`config.mk`:
```
export PLATFORM = ihp-sg13g2
export DESIGN_NAME = serial_subtractor
export DESIGN_NICKNAME = d
export VERILOG_FILES = /design/src/rtl/serial_subtractor.sv
export SDC_FILE = /design/constraint.sdc
export NUM_CORES = 1
export LEC_CHECK = 0
export BUFFER_PORTS_ARGS = -buffer_cell sg13g2_buf_2
export CAP_MARGIN = 25
export CORE_MARGIN = 24
export CORE_UTILIZATION = 34
export DETAILED_ROUTE_END_ITERATION = 12
export HOLD_SLACK_MARGIN = 0.05
export SETUP_SLACK_MARGIN = 0.2
export SLEW_MARGIN = 40
export SYNTH_ARGS = -nofsm -noshare
export SYNTH_HDL_FRONTEND = slang
export SYNTH_SLANG_ARGS = --single-unit
```
`constraint.sdc`:
```
create_clock -name clk -period 1.9 [get_ports clk]
set_clock_uncertainty 0.05 [all_clocks]
set_input_delay 0 -clock clk [delete_from_list [all_inputs] [get_ports clk]]
set_output_delay 0 -clock clk [all_outputs]
set_load 0.05 [all_outputs]
```
`src/rtl/serial_subtractor.sv`:
```
// serial_subtractor
//   Bit-serial subtractor: diff = a - b - bin (modulo 2^WIDTH), LSB first,
//   one bit per clock through a single full-subtractor cell with a registered
//   borrow. Handshake is start / busy / done.
//
//   Optional feature macro: SERIAL_SUB_OVF_EN adds the signed-overflow
//   output ovf_o and the sign-capture registers behind it.
//
// Ports
//   clk      in   1      rising-edge clock
//   rst_n    in   1      asynchronous, active-low reset
//   start_i  in   1      request; sampled only in IDLE
//   a_i      in   WIDTH  minuend, captured on the accepted start edge
//   b_i      in   WIDTH  subtrahend, captured on the accepted start edge
//   bin_i    in   1      borrow-in, captured on the accepted start edge
//   busy_o   out  1      high while bits are being processed (SHIFT)
//   done_o   out  1      one-cycle completion pulse
//   diff_o   out  WIDTH  last completed result
//   bout_o   out  1      final borrow-out, held with diff_o
//   ovf_o    out  1      signed overflow (only with SERIAL_SUB_OVF_EN)
//
// state | meaning
// ------+--------------------------------------------------------------
// IDLE  | waiting for start_i; operands captured on the accepting edge
// SHIFT | one result bit per cycle, WIDTH cycles, busy_o high
// DONE  | done_o high for this single cycle, then back to IDLE

module serial_subtractor #(
  parameter int WIDTH = 8
) (
  input  logic             clk,
  input  logic             rst_n,
  input  logic             start_i,
  input  logic [WIDTH-1:0] a_i,
  input  logic [WIDTH-1:0] b_i,
  input  logic             bin_i,
  output logic             busy_o,
  output logic             done_o,
  output logic [WIDTH-1:0] diff_o,
  output logic             bout_o
`ifdef SERIAL_SUB_OVF_EN
 ,output logic             ovf_o
`endif
);

  localparam int CNT_W = $clog2(WIDTH + 1);
  localparam logic [CNT_W-1:0] CNT_LAST = CNT_W'(WIDTH - 1);

  typedef enum logic [1:0] {
    S_IDLE,
    S_SHIFT,
    S_DONE
  } state_t;

  state_t           state_q;
  logic [WIDTH-1:0] a_sr_q;
  logic [WIDTH-1:0] b_sr_q;
  logic [WIDTH-1:0] work_q;
  logic [CNT_W-1:0] cnt_q;
  logic             br_q;
  logic             busy_q;
  logic             done_q;
  logic [WIDTH-1:0] diff_q;
  logic             bout_q;

  logic             diff_bit;
  logic             br_d;
  logic [WIDTH-1:0] work_d;

  // Full-subtractor cell on the current LSBs; work_d shifts the new bit in
  // at the MSB so that after WIDTH steps bit 0 of the result sits at bit 0.
  always_comb begin
    diff_bit = a_sr_q[0] ^ b_sr_q[0] ^ br_q;
    br_d     = (~a_sr_q[0] & b_sr_q[0]) | (~(a_sr_q[0] ^ b_sr_q[0]) & br_q);
    work_d   = (work_q >> 1) | (WIDTH'(diff_bit) << (WIDTH - 1));
  end

`ifdef SERIAL_SUB_OVF_EN
  // a_sr/b_sr are consumed by the shift, so the operand signs are kept apart.
  logic sa_q;
  logic sb_q;
  logic ovf_q;
  logic ovf_d;

  always_comb begin
    ovf_d = (sa_q ^ sb_q) & (work_d[WIDTH-1] ^ sa_q);
  end

  always_ff @(posedge clk or negedge rst_n) begin
    if (!rst_n) begin
      sa_q  <= 1'b0;
      sb_q  <= 1'b0;
      ovf_q <= 1'b0;
    end else begin
      if (state_q == S_IDLE && start_i) begin
        sa_q <= a_i[WIDTH-1];
        sb_q <= b_i[WIDTH-1];
      end
      if (state_q == S_SHIFT && cnt_q == CNT_LAST) begin
        ovf_q <= ovf_d;
      end
    end
  end

  assign ovf_o = ovf_q;
`endif

  always_ff @(posedge clk or negedge rst_n) begin
    if (!rst_n) begin
      state_q <= S_IDLE;
      a_sr_q  <= '0;
      b_sr_q  <= '0;
      work_q  <= '0;
      cnt_q   <= '0;
      br_q    <= 1'b0;
      busy_q  <= 1'b0;
      done_q  <= 1'b0;
      diff_q  <= '0;
      bout_q  <= 1'b0;
    end else begin
      case (state_q)
        S_IDLE: begin
          done_q <= 1'b0;
          if (start_i) begin
            a_sr_q  <= a_i;
            b_sr_q  <= b_i;
            br_q    <= bin_i;
            cnt_q   <= '0;
            busy_q  <= 1'b1;
            state_q <= S_SHIFT;
          end
        end
        S_SHIFT: begin
          a_sr_q <= a_sr_q >> 1;
          b_sr_q <= b_sr_q >> 1;
          work_q <= work_d;
          br_q   <= br_d;
          cnt_q  <= cnt_q + CNT_W'(1);
          if (cnt_q == CNT_LAST) begin
            diff_q  <= work_d;
            bout_q  <= br_d;
            busy_q  <= 1'b0;
            done_q  <= 1'b1;
            state_q <= S_DONE;
          end
        end
        S_DONE: begin
          done_q  <= 1'b0;
          state_q <= S_IDLE;
        end
        default: begin
          busy_q  <= 1'b0;
          done_q  <= 1'b0;
          state_q <= S_IDLE;
        end
      endcase
    end
  end

  assign busy_o = busy_q;
  assign done_o = done_q;
  assign diff_o = diff_q;
  assign bout_o = bout_q;

endmodule

```
=== Yosys cells after proc, flatten, opt, wreduce, memory -nomap -nowiden ===
Cells that the tools add are included.

* Memories: 0
* Bits in latches: 0
* Memory bits (writable): 0
* Output and inout bits: 11
* Word-level logic and storage cells: 47
* Memory bits (read-only): 0
* Register bits after elaboration: 42

* Reduce and logical (&&, ||, !) cells: 6
* Shifts and indexed selects: 0
* Multiply operators: 0
* Equality and inequality tests: 5
* Mux-type cells: 16
* Divide/modulo/power cells: 0
* Add/sub/neg operators: 1
* $lt $le $gt $ge: 0
* Bitwise operators: 9

{| class="wikitable"
|+ Operators by type and width
! operator !! number
|-
| 8-bit case mux with 2 select lines || 2
|-
| 8-bit two-way mux || 2
|-
| 7-bit by 8-bit OR with 8-bit output || 1
|-
| 4-bit case mux with 2 select lines || 1
|-
| 2-bit AND reduction || 3
|-
| 1-bit two-way mux || 5
|-
| 4-bit by 1-bit adder with 4-bit output (second input constant) || 1
|-
| 4-bit by 3-bit equality test with 1-bit output (second input constant) || 1
|-
| 2-bit two-way mux || 2
|-
| 4-bit two-way mux || 1
|-
| 2-bit != test (second input constant) || 2
|-
| 2-bit case mux with 2 select lines || 1
|-
| 1-bit NOT || 3
|-
| 1-bit case mux with 3 select lines || 1
|-
| 3-bit AND reduction || 1
|-
| 1-bit AND || 2
|-
| 2-bit by 1-bit equality test with 1-bit output (second input constant) || 1
|-
| 2-bit equality test (second input constant) || 1
|-
| 2-bit zero test || 1
|-
| 1-bit case mux with 2 select lines || 1
|-
| 2-bit nonzero test || 1
|-
| 1-bit XOR || 2
|-
| 1-bit OR || 1
|}

=== Depth between registers and ports, before layout ===
Gate-level depths: netlist of run 1.

* Depth after elaboration: 5
* Gate-level depth with buffers: 5

=== Least setup slack after synthesis of run 1 ===
Ideal clock, no wire load.

* Path type: reg2reg
* Start point: reg cnt_q[0]
* End point: reg bout_q, in the netlist bout_o
* Data required time: 1727 ps
* Path slack: 937 ps
* Arrival time: 790 ps
* Setup time: 123 ps
* Stages on the path, launching flop included: 5
* Path buffers: 1
* Path through: dfrbpq_1 nand3_1 nor3_2 buf_8 mux2_1

* Cells in the longest elaborated chain, start to end: 2

{| class="wikitable"
|+ RTL lines
! element !! line !! RTL
|-
| from (decl) || 59 || <nowiki>logic [CNT_W-1:0] cnt_q;</nowiki>
|-
| from (signal assigned) || 138 || <nowiki>cnt_q <= cnt_q + CNT_W'(1);</nowiki>
|-
| 4-bit by 3-bit equality test with 1-bit output || 139 || <nowiki>if (cnt_q == CNT_LAST) begin</nowiki>
|-
| 2-bit AND reduction (no source line) || - ||
|-
| to (signal assigned) || 141 || <nowiki>bout_q <= br_d;</nowiki>
|-
| to (decl) || 64 || <nowiki>logic bout_q;</nowiki>
|}

No other way between the ends.
A chain may end at the register's enable or synchronous reset.

=== Worst setup path in the final report of run 1 ===
* Start point: reg state_q[0]
* End point: reg diff_q[3], in the netlist diff_o[3]

* Cells in the longest elaborated chain, start to end: 2

{| class="wikitable"
|+ RTL lines
! element !! line !! RTL
|-
| from (decl) || 55 || <nowiki>state_t state_q;</nowiki>
|-
| from (signal assigned) || 110 || <nowiki>state_q <= S_IDLE;</nowiki>
|-
| from (signal assigned) || 130 || <nowiki>state_q <= S_SHIFT;</nowiki>
|-
| from (signal assigned) || 144 || <nowiki>state_q <= S_DONE;</nowiki>
|-
| 2-bit by 1-bit equality test with 1-bit output || 121 || <nowiki>case (state_q)</nowiki>
|-
| 2-bit AND reduction (no source line) || - ||
|-
| to (signal assigned) || 140 || <nowiki>diff_q <= work_d;</nowiki>
|-
| to (decl) || 63 || <nowiki>logic [WIDTH-1:0] diff_q;</nowiki>
|}

No other way between the ends.

==> reports/summary.md, run 1 <==
At the placement stage, the worst setup path has a slack of 0.4713 ns. Counting along the longest clock path gives a buffer depth of 2. The worst hold margin was 0.2672 ns. The routed wire length came out at 5642 um. For hold timing, the worst endpoint is bout_o.

The final count of hold timing violations was 0; the starting utilization of the core area was 35.77%. The first global-routing pass estimated 8834 um of wire. Row count: 25.

For the global-route Metal3 utilization, the log shows 5.584%. Ranked by total cell area, the synthesized netlist is headed by dfrbpq_1 60%, mux2_1 24%, o21ai_1 2.4%. The analysis attributes to net switching a power of 912.1 uW. The critical setup path kind is flip-flop to flip-flop. After clock tree synthesis, the flow added hold-fix buffers numbering 22.

The tools report the worst setup margin as 0.4478 ns. In this run, synthesis produced a sequential element count of 41. The number of antenna violations at the first check in global routing is 0, and the fraction of power spent switching nets is 26.07%.

dfrbpq_1 takes more of the synthesized area than any other cell. The wire length per cell came out at 26.49 um. TritonCTS built the clock tree. The tools report the capture instance of the worst register-to-register path as diff_o[3]. Each instance of the synthesized netlist takes up on average 24.34 um^2.

The logs give 34.5% for the part of the power in combinational logic and 0 for the post-CTS repair timing setup buffer count. Entering global routing, the biggest net connects 9 pins. For this design the static power due to leakage is 355.8 nW. In this run the power density over the cells is 841.3 nW/um^2.

CTS built an H-tree with a depth of 3. The final total power was 3.499 mW; the quantity of gates resized following cts was 0. The cell family contributing the most delay on the critical path is simple AND/OR/NAND/NOR gates.

The run gives 10.01% as the Metal2 routing resource usage after global routing. For the sequential area share after synthesis, the log shows 59.81%. The number of CTS-inserted buffers was 9. The slowest stage of the critical path is the nand2b_1 cell. In the synthesized netlist the dominant register cell turns out to be dfrbpq_1. Required time at the endpoint of the critical path: 1.96 ns.

The tools report the remaining routing DRC violations as 0. The flow ran to the end, and the final reports show no timing, DRC or antenna violations. The CTS clock-pin slew for the worst setup and hold paths was 0.05 ns; the minimum setup slack among reg-to-reg paths was 0.45 ns. For this run, the post-layout net count is 228.

The tools report the global-route total usage across every layer as 3.769%. The minimum period implied by the final worst setup slack is 1.452 ns. Setup repair after global routing left no endpoint under its margin.

In this run, flip-flops and latches consume 54.4% of the power. The library cell used as clock root buffer is buf_4. Width of the die: 147.4 um.

The cell count after synthesis came out at 138. Global routing consumed, on the Metal4 layer, 0% of the routing resources. Based on the critical path, the design can be clocked at up to 0.6886 GHz. Number of distinct library cell variants in the gate-level netlist after synthesis: 24.

The detailed router placed 1220 vias in this run. At the end of routability-driven placement, the weighted congestion stood at 0.4814. The logs give 0 for the final-report max-slew violation count and 158 for the net count of the mapped netlist. The worst path buffer plus inverter count is 1, and the area added between synthesis and finish is 23.82%. The die covers 21720 um^2. The fraction of final layout cells with drive strength greater than 1 was 20.19%. Measured against its own limit, the worst slew margin works out to 88.43%. The number of max-fanout violations in the final report was 0; the share of the clock period used by the worst path was 76.43%. The arrival time at the worst endpoint was 1.51 ns. The tool flagged a number of max-cap violations equal to 0. Once detail routing completed, the nets flagged for antenna violations numbered 0.

For the area of all placed cells without fillers, the log shows 4159 um^2. The critical path runs through a total of 4 cells. The first-pass iteration count of the detailed router was 5. The slew at the pin with the worst max-slew slack came out at 0.2902 ns. The worst setup path is launched from a flip-flop.

After global routing the overflow that remains totals 0. For the via count of the first global-routing pass, the log shows 1364. The signal on the critical path passes through nand2b_1, nor3_2, buf_1, mux2_1.

In this run the cell area of the synthesized design comes to 3358 um^2. For this block, the initial DRC count from the detailed router was 52. Setup violations remaining at the end of the flow were counted as 0. Counting the fill cells in the layout gives 547. For this design, the sink count on the clock tree is 41. STA classifies the critical path endpoint as a flip-flop. For the final routed database, the setup TNS stands at 0 ns.

The share of the synthesized area in the top cell type works out to 59.81%. From bottom edge to top edge, the die measures 147.4 um. For the number of tapcells, the log shows 0. The largest single stage delay on the critical path is 0.29 ns.

The repair_antennas step left the layout with diodes totalling 0. Input and output buffers added on the ports amount to 30. The startpoint identified for the worst hold timing path is bout_o. Summed over all nets, the half-perimeter wirelength after detailed placement is 3980 um.

The via density per instance is 5.728, and the depth of the worst register-to-register path is 4. Most common cell in the netlist: mux2_1. The commonest cells after synthesis are 44 x mux2_1, 41 x dfrbpq_1, 9 x o21ai_1, 5 x inv_1. Per report_power, the clock group accounts for 11.1% of the total.

The peak supply drop was 4.282 mV; the largest driver fanout on the critical path was 8. The worst register-to-register path begins at state_q[0]. The type of the worst min-delay path is flip-flop to flip-flop.

Core outline area: 9390 um^2. The number of warning messages in the yosys log was 1; the total internal power was 2.586 mW. For the number of I/O pins, the log shows 31.

Instance count along the most critical hold path: 1. In this run the most used layer during global routing was Metal2. For the worst-skew pair, the clock arrives at the later sink with an insertion delay of 0.23 ns. The placed instances occupy a cell area of 3631 um^2.
==> layout by cell type (no fill, tap or decap), drive strengths merged <==
| cell type | count |
|---|---|
| mux2 | 46 |
| and2 | 1 |
| inv | 12 |
| a221oi | 1 |
| nor3 | 2 |
| xnor2 | 2 |
| nand2 | 4 |
| nand2b | 1 |
| nor4 | 1 |
| a21oi | 2 |
| dlygate4sd3 | 22 |
| nand3 | 2 |
| nor2b | 3 |
| buf | 52 |
| nand3b | 1 |
| a22oi | 2 |
| dfrbpq | 41 |
| nor2 | 4 |
| or2 | 3 |
| a21o | 2 |
| o21ai | 9 |
==> power groups by stage <==
stage | Combinational, mW | Clock [mW] | Sequential (mW)
2_1_floorplan | 0.812 | 0 | 2.06
3_3_place_gp | 1.16 | 0 | 1.92
3_5_place_dp | 1.17 | 0 | 1.92
4_1_cts | 1.22 | 0.401 | 1.91
5_1_grt | 1.30 | 0.437 | 1.95
6_report | 1.21 | 0.390 | 1.90
==> how the worst max path moves through the flow <==
stage                     startpoint         to  slack, ns
after floorplan             cnt_q[0]     bout_o       0.94
after global placement    state_q[0]  diff_o[4]       0.51
after detailed placement  state_q[0]  diff_o[3]       0.47
after CTS                 state_q[0]  diff_o[3]       0.45
after global routing      state_q[0]  diff_o[7]       0.36
final                     state_q[0]  diff_o[3]       0.45
==> stage by stage <==
stage                     instances  utilization (%)
after floorplan                 138                -
after global placement          175            38.67
after detailed placement        175            38.67
after CTS                       213            44.29
after global routing            213            44.29
final                           213            44.29
==> metal layers <==
metal   share of wire (%)  routed length [um]
Metal5                  0                   0
Metal4               0.60                  34
Metal3                 41                2294
Metal2                 59                3314
==> area by class of cell <==
class	instances	area [um^2]	area share, %
sequential	41	2009	48.30
multi-input combinational	86	1227	29.49
clock inverter	7	38.10	0.9162
timing repair buffer	65	727.6	17.50
clock buffer	9	130.6	3.141
inverter	5	27.22	0.6545
==> registers in the layout, summed over array words and instances (netlist names) <==
name,count
done_o,1
work_q,7
diff_o,8
busy_o,1
state_q,2
cnt_q,4
br_q,1
b_sr_q,8
bout_o,1
a_sr_q,8
==> cells by family after synthesis <==
family / after synthesis / share of synthesized area [%]
buf+inv: 11 / 3.674
xor+xnor: 2 / 0.8644
flops: 41 / 59.81
simple gates: 22 / 5.889
mux: 46 / 24.96
compound gates: 16 / 4.806
(Power assumes the default switching activity.)
==> inputs of run 2 (changes only) <==
ABC_AREA = 1   (was default)
clock period = 1.39 ns   (was 1.9 ns; I/O delays follow)
==> run 2 against run 1 <==
Die area about the same. Design area grew 0.22%. Cell count up 35%. Largest power group unchanged. Highest routed layer unchanged.
==> reports/summary.md, run 2 <==
The flow ran to the end, and the final reports show no timing, DRC or antenna violations. The first TritonRoute pass finished after 4 iterations. Average instance area after synthesis: 16.00 um^2. Setup repair after global routing could not meet its margin everywhere.

Based on the critical path, the design can be clocked at up to 0.9118 GHz. The most used flip-flop cell after synthesis is dfrbpq_1. Counting every instance in the synthesized netlist gives 210.

TritonCTS built the clock tree. For the final count of hold timing violations, the log shows 0. For the number of tapcells, the log shows 0. The congestion estimate from routability-driven global placement came to 0.4785.

Max-cap violations in this run came to 0. The largest total area in the synthesized netlist belongs to dfrbpq_1. The worst slew slack as a fraction of its limit was 90.41%. In this run the biggest area consumer among cell types represents 59.77% of the synthesized area.

In this run the clock root is driven by a buf_4. The tools report the required time at the endpoint of the critical path as 1.45 ns. The run gives 9 as the maximum number of pins on one net before global-route repair. The final-report max-slew violation count is 0.

The die is 147.4 um tall. 0 antenna diodes ended up in the layout. The ratio of total power to cell area is 1071 nW/um^2, and the number of filler cells placed in the layout is 602.

The die covers 21730 um^2. Net count of the mapped netlist: 230. Kind of end point of the critical path: a flip-flop.

Setup violations remaining at the end of the flow were counted as 0. Wire length per cell: 21.03 um. At the pin with the least slew margin, the transition time is 0.2404 ns.

The count of input and output buffers came out at 30. The sequential area share after synthesis came out at 59.77%. Leading cell type in the layout, fill and taps excluded: nand2_1. Counting flops and latches in the post-synthesis netlist gives 41.

Before CTS, the worst setup slack after placement is 0.2347 ns. For the number of distinct library cell variants in the gate-level netlist after synthesis, the log shows 16. In the post-route analysis, the smallest setup slack over all paths is 0.2932 ns.

The CTS clock-pin slew for the worst setup and hold paths is 0.05 ns. The worst hold path was traced through 5 stages. By startpoint and endpoint, the worst setup path is classified as flip-flop to flip-flop.

The tools report the minimum setup slack among reg-to-reg paths as 0.29 ns. The static leakage is 342.7 nW, and the via count is 1510. The detail route stage leaves a number of antenna-violating nets equal to 0. Once the floorplan was initialized, standard cells occupied 35.79% of the core.

The detailed router finished its first iteration with 75 violations. The type of the worst min-delay path was input port to flip-flop. Depth of the worst register-to-register path: 6. The global-route total usage across every layer came out at 4.013%. In this run the critical register-to-register path is launched from state_q[0]. The width of the die works out to 147.4 um. The logs give 1599 for the via count of the first global-routing pass and 0 ns for the total negative setup slack. In the finished design, the share of the clock period the worst path needs comes to 78.90%.

The routed design has 6037 um of wire. Summed over all nets, the half-perimeter wirelength after detailed placement is 4540 um. The tools report the number of I/O pins as 31.

Subtracting the final worst setup slack from the clock period gives 1.097 ns. The floorplan step defined a core boundary enclosing 9390 um^2. In the post-synthesis netlist, the biggest area contributors are dfrbpq_1 60%, nand2_1 13%, a21oi_1 10%. From synthesis to final layout, the design area changed by 24.03%. Clock tree synthesis found a total of 41 sinks.

Hold path startpoint: start_i. Leaving out fill and tap cells, the most frequent cells in the layout are 58 x nand2_1, 41 x dfrbpq_1, 37 x a21oi_1. The tools report the peak supply drop as 8.876 mV. The run gives 0.23 ns as the clock latency at the later pin of the worst-skew pair. The remaining routing DRC violations came out at 0.

The fraction of final layout cells with drive strength greater than 1 came out at 17.07%. The first global-routing pass estimated 9669 um of wire. The largest buffer count on any clock path is 2. The source of the critical timing path is state_q[0]. In the post-synthesis netlist, the cell with the most instances is nand2_1. The H-tree was split into 3 levels.

By count the netlist is led by 59 x nand2_1, 41 x dfrbpq_1, 37 x a21oi_1, 25 x nor2_1, 15 x inv_1. The tools report the final global-route overflow total as 0. The via density per instance was 5.261.

The tools report the number of antenna violations at the first check in global routing as 0. The number of nets in the layout is 302, and the number of max-fanout violations in the final report is 0. Overall power consumption after layout is estimated at 4.463 mW. For the worst setup path, the data arrival time is 1.15 ns. In this run the core area contains 25 standard-cell rows. The utilization of the core after routing is 44.39%, and the number of warning messages in the yosys log is 1. The launching element type of the critical path was a flip-flop. Of all nets on the critical path, the largest fanout is 8. Post-synthesis cell area: 3360 um^2. The tools report the number of CTS-inserted buffers as 9.
==> run 2: changes by cell type after synthesis, moves of 4 or more <==
cell	change
nor2_1	+21
nand3_1	+4
a21oi_1	+35
inv_1	+10
mux2_1	-44
nand2_1	+55
buf_2	+6
==> run 2: worst max-delay path, cell delays in order (launching register included) <==
cell and delay, ns:
dfrbpq_1 0.25, nand2_2 0.12, buf_1 0.16, buf_1 0.17
nor2_1 0.10, a21oi_1 0.05, a21oi_1 0.07
==> run 2: kinds of logic after synthesis <==
kind of cell,count (synthesis),share of synthesized area [%]
compound gates,45,12.36
flops,41,59.77
buf+inv,27,5.994
simple gates,97,21.87
==> run 2: routing by layer <==
layer / wire length, um / global-route usage [%] / up-vias
Metal1: - / - / 848
Metal4: 47 / 0 / 0
Metal2: 3237 / 10.05 / 649
Metal5: 0 / 0 / -
Metal3: 2752 / 6.412 / 13
==> run 2: final timing paths <==
check / endpoint
setup / recovery: a_sr_q[6]
hold reg to reg: diff_o[5]
hold / removal: cnt_q[2]
setup reg to reg: a_sr_q[6]
min in group asynchronous: work_q[4]
max in group asynchronous: a_sr_q[0]
==> run 2: per-stage QoR <==
step | std cells | hold WS, ns | instance area [um^2]
6_report | 287 | 0.09194 | 4168
5_1_grt | 287 | 0.1023 | 4168
4_1_cts | 285 | 0.08679 | 4148
3_5_place_dp | 251 | 0.1260 | 3685
3_3_place_gp | 251 | 0.1247 | 3685
2_1_floorplan | 210 | 0.04701 | 3360
==> run 2: timing repair <==
| item | 4_1_cts | 5_1_grt |
|---|---|---|
| hold endpoints to repair | 18 | 0 |
| setup buffers | 0 | 2 |
| gates resized for setup | 0 | 2 |
| hold buffers | 18 | 0 |
| endpoints found under the setup margin | 0 | 20 |
==> run 2: where the power goes <==
part	switching, mW	internal, mW
clock network	0.278	0.253
logic	0.863	0.498
registers	0.198	2.37
total	1.34	3.12
==> run 2: layout make-up <==
cell class / instances / area [um^2] / share of cell area, %
multi-input cells: 142 / 1154 / 27.69
clock buffers: 9 / 130.6 / 3.135
clock inverters: 7 / 38.10 / 0.9142
flip-flops and latches: 41 / 2009 / 48.19
inverters: 17 / 99.79 / 2.394
repair buffers: 71 / 736.6 / 17.68
==> inputs of run 3 (changes only) <==
clock period = 1.05 ns   (was 1.39 ns; I/O delays follow)
==> run 3 against run 2 <==
Worst setup slack worse by 0.15 ns. Register-to-register slack worse by 0.15 ns. Critical path depth increased by 1. Clock power is 32% higher. Critical endpoint is now diff_o[1]. Design area grew 16%. Cell count is 6.3% higher. Non-clock buffer count rose by 18. Worst hold slack improved by 0.037 ns. Core utilization up 7.2 points. Sequential share of layout area decreased by 6.6 points.
==> reports/summary.md, run 3 (synthesized netlist as in run 2, its figures left out) <==
In this run the cell area measured after placement is 3761 um^2. The floorplan step defined a die boundary enclosing 21730 um^2. The via count of the first global-routing pass is 1735, and the via density per instance is 5.344.

The signal on the critical path passes through inv_2, nand2_2, buf_8, nor2_2, buf_8, nand2_1, nand2_1. Capture instance of the worst register-to-register path: diff_o[1]. In the final layout, the share of cells above drive strength 1 is 42.62%. For the global-route total usage across every layer, the log shows 4.276%.

Setup repair after global routing could not meet its margin everywhere. The most critical setup path has its endpoint at diff_o[1]. The run gives 0 as the number of max-fanout violations in the final report. The logs give 35.79% for the starting utilization of the core area and 0 for the final-report max-slew violation count. For this design the ratio of total power to cell area is 1421 nW/um^2. The top cell types in the final layout, fill and taps aside, are 43 x nand2_1, 41 x buf_2, 37 x dfrbpq_1. The clock latency at the later pin of the worst-skew pair is 0.23 ns. The kind of cell with the highest combined delay along the critical path is simple AND/OR/NAND/NOR gates.

The run finished with clean final reports. The worst path needs 0.9117 ns of the cycle, external delays included. After detailed routing, no signal wire sits above Metal4. Leading cell type in the layout, fill and taps excluded: nand2_1. For the final routed database, the setup TNS stands at 0 ns. The weighted congestion reported at the end of routability-driven placement came out at 0.4757. The count of input and output buffers is 30.

Fill cells in the final layout number 545. For the number of I/O pins, the log shows 31. Clock-pin slew was measured on the worst setup and hold paths at 0.04 ns. In this run the register-to-register setup slack is 0.14 ns. The worst setup path is captured at a flip-flop.

Along the worst path, the maximum fanout reaches 6. Derived from the worst setup path, the maximum achievable clock frequency is 1.097 GHz. The static leakage was 319.2 nW; the final count of hold timing violations was 0. For the number of failing setup endpoints in the final timing report, the log shows 0. The critical setup path kind is flip-flop to flip-flop. The run gives 1630 as the via count. The slowest stage of the critical path belongs to the cell dfrbpq_2. The number of CTS-inserted buffers is 9.

The final layout contains 320 nets. The launch instance of the worst register-to-register path was state_q[1]. The region available for standard cell placement spans 9390 um^2. Across the VDD grid, the largest voltage drop is 5.561 mV.

Counting every sink on the clock net gives 41. Dividing the detail-routed wire length by the instance count gives 22.22 um. Measured in cells, the most critical reg-to-reg path has a length of 7. The library cell used as clock root buffer is buf_4. The most critical setup path has its startpoint at state_q[1]. Data on the critical path arrives at its endpoint at 0.97 ns. The maximum level of the CTS H-tree is 3, and the number of antenna violations at the first check in global routing is 0. The detail route stage leaves a number of antenna-violating nets equal to 0. Area added between synthesis and finish: 44.11%. The total stage count of the critical path was 7.

Max-cap violations in this run came to 0. For the final HPWL from detailed placement, the log shows 4740 um. The critical path contains buffers and inverters numbering 3 combined.

For the pin with the worst max-slew slack, the measured transition is 0.2256 ns. The final antenna diode count is 0. Row generation in the floorplan step produced 25 rows. The number of tapcells came out at 0. The run gives 3811 um as the routed length on Metal2. The area of all placed cells without fillers is 4843 um^2, and the width of the die is 147.4 um. After detailed routing, the Metal3 layer carries 2867 um of wire.

The first global-routing pass estimated 10380 um of wire. No sink is reached through more buffers than the 2 on the longest clock path. The first TritonRoute pass finished after 4 iterations. The sum of Metal4 wire segment lengths after detailed routing is 97 um, and the worst stage delay on the critical path is 0.19 ns.

The worst slew slack as a fraction of its limit came out at 91.00%. The initial detailed-routing violation count was 78. For the routed wire length, the log shows 6776 um.

The maximum number of pins on one net before global-route repair came out at 9. TritonCTS built the clock tree. After global routing the overflow that remains totals 0. The remaining routing DRC violations came out at 0. Die outline height: 147.4 um.

The tightest min-delay check is of the input port to flip-flop type. Data on the critical path is required at its endpoint by 1.11 ns. The worst setup path is launched from a flip-flop. The share of the clock period used by the worst path is 86.83%.
==> run 3: per-stage QoR <==
stage	setup WS, ns	power (mW)	util [%]	hold slack, ns	instances
detailed placement	0.06486	5.269	40.06	0.1259	256
global route	0.09414	7.275	51.57	0.1265	305
CTS	0.1580	6.320	47.50	0.1299	300
floorplan	0.2074	4.696	-	0.04701	210
finish	0.1383	6.883	51.57	0.1289	305
global placement	0.07292	5.229	40.06	0.1216	256
==> run 3: power breakdown <==
part	switching (mW)	internal, mW	total [mW]
combinational	1.43	1.28	2.71
clock	0.367	0.335	0.702
sequential	0.315	3.16	3.47
==> run 3: worst min-delay path by stage <==
stage	slack [ns]	from	depth (start not counted)	to
after floorplan	0.05	rst_n	0	a_sr_q[0]
after global placement	0.12	b_i[7]	3	b_sr_q[7]
after detailed placement	0.13	b_i[7]	3	b_sr_q[7]
after CTS	0.13	start_i	5	br_q
after global routing	0.13	start_i	6	cnt_q[2]
final	0.13	start_i	6	cnt_q[2]
==> run 3: worst min-delay path, delay by kind of cell <==
family | cells | cell delay [ns]
buffers and inverters | 3 | 0.20
AOI/OAI and AO/OA | 2 | 0.13
and+or+nand+nor | 1 | 0.04
==> run 3: layout make-up <==
class                      count  area, um^2  share of cell area [%]
clock buffer                   9       130.6                   2.698
clock inverter                 7       38.10                  0.7868
inverter                      17       99.79                   2.061
multi-input combinational    142        1377                   28.44
sequential                    41        2016                   41.63
timing repair buffer          89        1181                   24.39
==> run 3: timing repair <==
item	in CTS	in global routing
resized for setup	37	58
hold buffers	18	0
setup buffers	10	5
endpoints found under the setup margin	34	40
pin swaps	8	10
endpoints found under the hold margin	22	0
==> run 3: routing by layer <==
metal	track usage, %	vias up
Metal2	10.71	729
Metal1	-	893
Metal3	6.834	8
Metal5	0	-
Metal4	0	0
